File: config.mk
export PLATFORM = asap7
export DESIGN_NAME = cdb_broadcaster
export DESIGN_NICKNAME = d
export VERILOG_FILES = /design/src/rtl/cdb_broadcaster_pkg.sv /design/src/rtl/cdb_broadcaster_fu_fifo.sv /design/src/rtl/cdb_broadcaster.sv
export SDC_FILE = /design/constraint.sdc
export NUM_CORES = 2
export LEC_CHECK = 0
export BUFFER_PORTS_ARGS = -buffer_cell BUFx2_ASAP7_75t_R
export CORE_MARGIN = 3
export CORE_UTILIZATION = 29
export CORNER = TC
export CTS_CLUSTER_DIAMETER = 25
export DETAILED_ROUTE_END_ITERATION = 8
export GPL_ROUTABILITY_DRIVEN = 0
export PLACE_DENSITY = 0.57
export SLEW_MARGIN = 15
export SYNTH_ARGS = -nofsm -noshare
export SYNTH_HDL_FRONTEND = slang
export SYNTH_SLANG_ARGS = --single-unit
File: constraint.sdc
# times in ps, capacitances in fF
create_clock -name clock -period 1020 [get_ports clock]
set_input_delay 204 -clock clock [delete_from_list [all_inputs] [get_ports clock]]
set_output_delay 204 -clock clock [all_outputs]
set_load 3 [all_outputs]
File: src/rtl/cdb_broadcaster_pkg.sv
// Shared types and sizes for the common data bus: packet layout seen by the
// reservation station tag CAMs, the PRF and the ROB.
package cdb_broadcaster_pkg;

  localparam int PRF_IDX_W = 6;
  localparam int ROB_IDX_W = 5;
  localparam int VALUE_W   = 64;
  localparam int NUM_FU    = 8;   // 3 ALU, 2 MULT, 1 LD, 1 ST, 1 BR
  localparam int SS_SIZE   = 3;

  typedef struct packed {
    logic [PRF_IDX_W-1:0] tag;
    logic [VALUE_W-1:0]   value;
    logic [ROB_IDX_W-1:0] rob_idx;
  } CDB_PKT_T;

  // Physical register 0 is hardwired to zero; nobody waits on its tag.
  function automatic logic is_zero_tag(input CDB_PKT_T pkt);
    return pkt.tag == '0;
  endfunction

endpackage

File: src/rtl/cdb_broadcaster_fu_fifo.sv
// Per-FU result FIFO (module cdb_fu_fifo). DEPTH must be a power of 2 so the
// read/write pointers wrap naturally. Storage is not reset; only the
// occupancy count and pointers are.
module cdb_fu_fifo
  import cdb_broadcaster_pkg::*;
#(
  parameter int DEPTH = 2
) (
  input  logic     clock,
  input  logic     reset,
  input  logic     flush,
  input  logic     push,
  input  logic     pop,
  input  CDB_PKT_T pkt_in,
  output CDB_PKT_T head,
  output logic     empty,
  output logic     full
);

  localparam int PTR_W = (DEPTH > 1) ? $clog2(DEPTH) : 1;
  localparam int CNT_W = $clog2(DEPTH + 1);

  CDB_PKT_T         mem_q [DEPTH];
  logic [PTR_W-1:0] wr_ptr_q, wr_ptr_d;
  logic [PTR_W-1:0] rd_ptr_q, rd_ptr_d;
  logic [CNT_W-1:0] count_q, count_d;
  logic             do_push, do_pop;

  assign empty   = (count_q == '0);
  assign full    = (count_q == CNT_W'(DEPTH));
  assign head    = mem_q[rd_ptr_q];
  assign do_push = push & ~full & ~flush;
  assign do_pop  = pop & ~empty & ~flush;

  // Next pointers and occupancy; flush discards everything buffered.
  always_comb begin
    wr_ptr_d = wr_ptr_q;
    rd_ptr_d = rd_ptr_q;
    count_d  = count_q;
    if (flush) begin
      wr_ptr_d = '0;
      rd_ptr_d = '0;
      count_d  = '0;
    end else begin
      if (do_push) wr_ptr_d = wr_ptr_q + PTR_W'(1);
      if (do_pop)  rd_ptr_d = rd_ptr_q + PTR_W'(1);
      case ({do_push, do_pop})
        2'b10:   count_d = count_q + CNT_W'(1);
        2'b01:   count_d = count_q - CNT_W'(1);
        default: count_d = count_q;
      endcase
    end
  end

  // Control state register.
  always_ff @(posedge clock or negedge reset) begin
    if (!reset) begin
      wr_ptr_q <= '0;
      rd_ptr_q <= '0;
      count_q  <= '0;
    end else begin
      wr_ptr_q <= wr_ptr_d;
      rd_ptr_q <= rd_ptr_d;
      count_q  <= count_d;
    end
  end

  // Packet storage write.
  always_ff @(posedge clock) begin
    if (do_push) mem_q[wr_ptr_q] <= pkt_in;
  end

endmodule

File: src/rtl/cdb_broadcaster.sv
// Common data bus broadcaster: buffers FU results per FU and broadcasts up to
// CDB_WIDTH packets per cycle with round-robin fairness across FUs.
// Optional feature macro: CDB_ZERO_TAG_FILTER_EN (drop tag-0 results silently).
module cdb_broadcaster
  import cdb_broadcaster_pkg::CDB_PKT_T;
  import cdb_broadcaster_pkg::SS_SIZE;
#(
  parameter int NUM_FU    = cdb_broadcaster_pkg::NUM_FU,
  parameter int CDB_WIDTH = SS_SIZE,
  parameter int BUF_DEPTH = 2
) (
  input  logic                    clock,
  input  logic                    reset,
  input  logic                    flush,
  input  logic [NUM_FU-1:0]       fu_done,
  input  CDB_PKT_T [NUM_FU-1:0]   fu_pkt,
  output logic [NUM_FU-1:0]       fu_stall,
  output logic [CDB_WIDTH-1:0]    CAM_en,
  output CDB_PKT_T [CDB_WIDTH-1:0] CDB_in
);

  localparam int FU_W = $clog2(NUM_FU);

  logic [1:0]                rst_sync_q, rst_sync_d;
  logic                      run, clr;
  logic [NUM_FU-1:0]         fifo_push, fifo_pop, fifo_empty, fifo_full, keep;
  CDB_PKT_T                  fifo_head [NUM_FU];
  logic [FU_W-1:0]           rr_ptr_q, rr_ptr_d;
  logic [CDB_WIDTH-1:0]      cam_en_q, cam_en_d;
  CDB_PKT_T [CDB_WIDTH-1:0]  cdb_q, cdb_d;
  logic [FU_W:0]             scan;
  logic [FU_W-1:0]           idx, last_idx;
  int                        lane_cnt;

  // Until the synchronized reset release reaches the second flop, the block
  // behaves as if flushed every cycle.
  assign rst_sync_d = {rst_sync_q[0], 1'b1};
  assign run        = rst_sync_q[1];
  assign clr        = flush | ~run;

  assign fu_stall = fifo_full;
  assign CAM_en   = cam_en_q;
  assign CDB_in   = cdb_q;

  for (genvar i = 0; i < NUM_FU; i++) begin : g_fu
`ifdef CDB_ZERO_TAG_FILTER_EN
    assign keep[i] = ~cdb_broadcaster_pkg::is_zero_tag(fu_pkt[i]);
`else
    assign keep[i] = 1'b1;
`endif

    cdb_fu_fifo #(.DEPTH(BUF_DEPTH)) u_fifo (
      .clock  (clock),
      .reset  (reset),
      .flush  (clr),
      .push   (fifo_push[i]),
      .pop    (fifo_pop[i]),
      .pkt_in (fu_pkt[i]),
      .head   (fifo_head[i]),
      .empty  (fifo_empty[i]),
      .full   (fifo_full[i])
    );
  end

  // Accept a result only when its FIFO was not full at the start of the
  // cycle; a filtered tag-0 result is accepted but never stored.
  always_comb begin
    fifo_push = '0;
    for (int i = 0; i < NUM_FU; i++) begin
      fifo_push[i] = fu_done[i] & ~fifo_full[i] & ~clr & keep[i];
    end
  end

  // Round-robin scan from rr_ptr; the k-th non-empty FIFO found drives lane k.
  always_comb begin
    fifo_pop = '0;
    cam_en_d = '0;
    cdb_d    = '0;
    lane_cnt = 0;
    last_idx = rr_ptr_q;
    scan     = '0;
    idx      = '0;
    for (int k = 0; k < NUM_FU; k++) begin
      scan = {1'b0, rr_ptr_q} + (FU_W+1)'(k);
      if (scan >= (FU_W+1)'(NUM_FU)) scan = scan - (FU_W+1)'(NUM_FU);
      idx = scan[FU_W-1:0];
      if (!fifo_empty[idx] && (lane_cnt < CDB_WIDTH)) begin
        fifo_pop[idx] = 1'b1;
        for (int l = 0; l < CDB_WIDTH; l++) begin
          if (l == lane_cnt) begin
            cam_en_d[l] = 1'b1;
            cdb_d[l]    = fifo_head[idx];
          end
        end
        lane_cnt = lane_cnt + 1;
        last_idx = idx;
      end
    end
    if (lane_cnt == 0) begin
      rr_ptr_d = rr_ptr_q;
    end else if (last_idx == FU_W'(NUM_FU - 1)) begin
      rr_ptr_d = '0;
    end else begin
      rr_ptr_d = last_idx + FU_W'(1);
    end
    if (clr) begin
      fifo_pop = '0;
      cam_en_d = '0;
      cdb_d    = '0;
      rr_ptr_d = '0;
    end
  end

  // Reset release synchronizer.
  always_ff @(posedge clock or negedge reset) begin
    if (!reset) rst_sync_q <= '0;
    else        rst_sync_q <= rst_sync_d;
  end

  // Arbiter pointer and registered broadcast lanes.
  always_ff @(posedge clock or negedge reset) begin
    if (!reset) begin
      rr_ptr_q <= '0;
      cam_en_q <= '0;
      cdb_q    <= '0;
    end else begin
      rr_ptr_q <= rr_ptr_d;
      cam_en_q <= cam_en_d;
      cdb_q    <= cdb_d;
    end
  end

endmodule
==> impl_metrics.yaml <==
worst_hold_path:
  hold_end: "rst_sync_q[1]"
  min-delay-start: "rst_sync_q[0]"
  hold_path_class: "reg -> reg"
  whs_path_depth: 1
sta:
  maxSlewHeadroom_pct: 4.23
  max_freq_ghz: 1.06
  slew_violations: 0
  finalSetupViolCount: 0
  setup-tns-final_ps: 0
  tightest_slew_ps: 306
  hold_violations: 0
  hold_ws_ps: 41.5
  rsz0062_at_grt: "no"
  fin_ws_ps: 78.0
  worst_clock_skew_ps: 15.1
  finalCritPeriodShare_pct: 92.3
  period_needed_ps: 942
setup_path:
  slowest_delay_ps: 120
  cp_cell_sequence: "INVx4, AOI21x1, AOI22x1, NAND2x1, INVx1, FAx1, BUFx3, INVx1, AO221x1, AO21x1, OA211x2, AOI211x1, OA21x2, OA211x2, BUFx6f, AO221x1, AND2x2"
  crit_fanout: 50
  ff2ff_path_depth: 17
  start_kind: "register"
  cpMaxStageDelayCell: "DFFASRHQNx1"
  r2r_start: "rr_ptr_q[0]"
  reg2reg_to: "CDB_in[133]"
  critPathArrivalTime_ps: 1047
  cp-end-kind: "register"
  cp.required_ps: 1125
  r2r_setup_slack_ps: 78
  worst-setup-path-type: "reg -> reg"
floorplan:
  core_sq_um: 4790
  die_y_microns: 75.4
  num_rows: 256
  start_util_pct: 29.1
  io_pins: 847
  die_width_microns: 75.4
  dieArea_sq_um: 5680
clock_network:
  cts_tree: "built"
  cts_buffers: 94
  cts_buffer_depth: 4
  cts.repair.resized: 0
  htreeDepth: 3
  clock_sinks: 1465
  cts_setup_buffers: 0
  clock_tree.root_cell: "BUFx16f"
  clkTransAtPathRegs_ps: 17
  hold_buffers: 0
  insertion_delay_ps: 132
power:
  ir_drop_mv: 7.35
  power.density_nw_per_um2: 10700
  power.total_uw: 16000
  p_leak_uw: 1.25
final_layout:
  drive_gt1_share_pct: 35.9
  syn2layout_area_growth_pct: 7.08
  n_fill_cell: 23200
  antenna_cells: 0
  stdcell_area_sq_um: 1490
  num-nets-final: 12900
run:
  maxCapViolations: 0
synth:
  synthAdderAreaFrac_pct: 0.0146
  avgSynthCellArea_sq_um: 0.116
  synth_xor_area_share_pct: 0.494
  yosys_warnings: 1
  syn-cell-area_sq_um: 1400
  yosysSeqAreaShare_pct: 32.3
  synth_seq_cells: 1465
  syn_inst: 12000
  synth_compound_area_share_pct: 34.6
  synth_cell_types: 41
  async_reset_ff_share_pct: 18.1
  yosys.area_share.simple_pct: 24.2
  synth_comb_area_leader: "compound AO/OA/AOI/OAI gates"
  ys.flop_type: "DFFHQNx1"
global_route:
  first_global_vias: 95200
  grt_pass1_wl_microns: 72200
  track_usage_pct: 11.0
  grt_max_degree: 152
  grt_overflow: 0
detailed_routing:
  firstDrtPassIters: 6
  routed_wl_microns: 55000
  ant_nets: 0
  wl_per_cell_microns: 4.18
  num_vias: 110000
  vias_per_cell: 8.40
  drt_first_iter_violations: 3417
  drc: 0
status:
  status: "completed"
place:
  dpl_worst_slack_ps: 130
  dp_hpwl_microns: 41500
  place_area_sq_um: 1430
  portBuffers: 846
cells in the final DEF (no fill, tap or decap), drive strengths merged, types with 2 or more instances in the layout:
cell | synthesis | routed
OA21 | 1084 | 1084
AO222 | 155 | 155
DFFHQN | 1200 | 1200
AND4 | 6 | 6
NOR2 | 1225 | 1225
AOI221 | 4 | 4
XNOR2 | 36 | 36
OR4 | 10 | 10
OAI21 | 12 | 12
CKINVDC | 0 | 5
AOI21 | 114 | 114
AOI22 | 4 | 4
NAND3 | 4 | 4
AO211 | 2 | 2
AOI211 | 6 | 6
OR5 | 3 | 3
BUF | 1072 | 1175
XOR2 | 7 | 7
TIEHI | 1 | 266
AO22 | 77 | 77
OR3 | 262 | 262
NAND2 | 834 | 834
DFFASRHQN | 265 | 265
OA211 | 483 | 483
AO32 | 13 | 13
AO221 | 383 | 383
NOR3 | 4 | 4
AND3 | 44 | 44
INV | 877 | 899
OR2 | 155 | 155
AND2 | 1306 | 1306
AO21 | 2331 | 2331
routing by layer:
layer | wire (microns) | track usage [%]
M7 | 104 | 0.166
M6 | 53 | 0.0781
M5 | 7050 | 8.50
M4 | 5630 | 3.67
M3 | 26400 | 22.8
M2 | 15700 | 18.7
report_power, final:
part           leakage [uW]  switching (uW)  internal [uW]
combinational         0.855            5320           5460
sequential            0.314             550           2890
clock                0.0814             696           1070
total                  1.25            6570           9410
kinds of logic (layout without fill, tap and decap cells):
family | Yosys count | in the layout
AO/OA/AOI/OAI | 4670 | 4670
XOR/XNOR | 43 | 43
adder cells (fa/ha/maj) | 1 | 1
buffers and inverters | 1949 | 2079
flip-flops | 1465 | 1465
other | 1 | 266
AND/OR/NAND/NOR | 3853 | 3853
sequential cells by signal, indices dropped and copies added, names as in the netlist:
signal and flops:
g_fu.u_fifo.mem_q 1200, g_fu.u_fifo.wr_ptr_q 8, rst_sync_q 2, g_fu.u_fifo.count_q 16, CAM_en 3, CDB_in 225
rr_ptr_q 3, g_fu.u_fifo.rd_ptr_q 8
metrics by stage:
| stage | instances | utilization [%] |
|---|---|---|
| after floorplan | 12200 | - |
| after global placement | 13000 | 29.9 |
| after detailed placement | 13000 | 29.9 |
| after CTS | 13100 | 31.0 |
| after global routing | 13100 | 31.2 |
| final | 13100 | 31.2 |
cell usage after synthesis (2+ instances only):
cell type    number  area, sq um
BUFx2          1066         77.7
AND3x1           44         3.85
OA21x2         1084          111
AOI211x1          6         1.05
DFFHQNx1       1200          350
NOR2x1         1223          107
AO22x1           77         10.1
NAND3x1           4        0.642
AND4x1            5        0.510
AO221x1         383         55.8
AND2x2         1305          114
DFFASRHQNx1     265          100
AOI221x1          4        0.816
INVx2             2        0.117
AOI21x1         114         13.3
AO211x2           2        0.467
NOR3x1            4        0.642
OR2x2           155         13.6
OAI21x1          12         1.40
BUFx6f            2        0.292
AO21x1         2331          204
NAND2x1         834         73.0
INVx1           874         38.2
XOR2x2            7         1.12
OR5x1             3        0.350
BUFx3             4        0.350
OR3x1           262         22.9
AO222x2         155         27.1
AO32x1           13         1.52
NOR2x2            2        0.292
OA211x2         483         56.3
AOI22x1           4        0.583
XNOR2x2          36         5.77
OR4x1            10         1.02
area by class of cell:
cell class	instances	area (sq um)	area share [%]
sequential	1465	450	30.1
tap	770	22.5	1.50
clock inverter	27	4.07	0.272
clock buffer	143	48.4	3.24
multi-input combinational	8567	829	55.4
tie	266	11.6	0.778
timing repair buffer	1032	90.4	6.05
inverter	877	38.5	2.58
how the worst max path moves through the flow:
stage | depth (start not counted) | endpoint | slack [ps] | startpoint
finish | 17 | CDB_in[133] | 78 | rr_ptr_q[0]
global route | 17 | CDB_in[131] | 69 | rr_ptr_q[0]
CTS | 17 | CDB_in[107] | 114 | rr_ptr_q[0]
detailed placement | 17 | CDB_in[102] | 130 | rr_ptr_q[0]
global placement | 17 | CDB_in[103] | 135 | rr_ptr_q[0]
floorplan | 18 | g_fu[6].u_fifo.count_q[1] | 293 | rr_ptr_q[0]
worst max-delay path, delay by kind of cell (launching register included):
kind	cells	cell delay, ps
buffers and inverters	5	196
AO/OA/AOI/OAI	9	416
adder cells (fa/ha/maj)	1	68
flip-flops	1	120
AND/OR/NAND/NOR	2	45
Note: power is estimated with default switching activity, not from simulation.
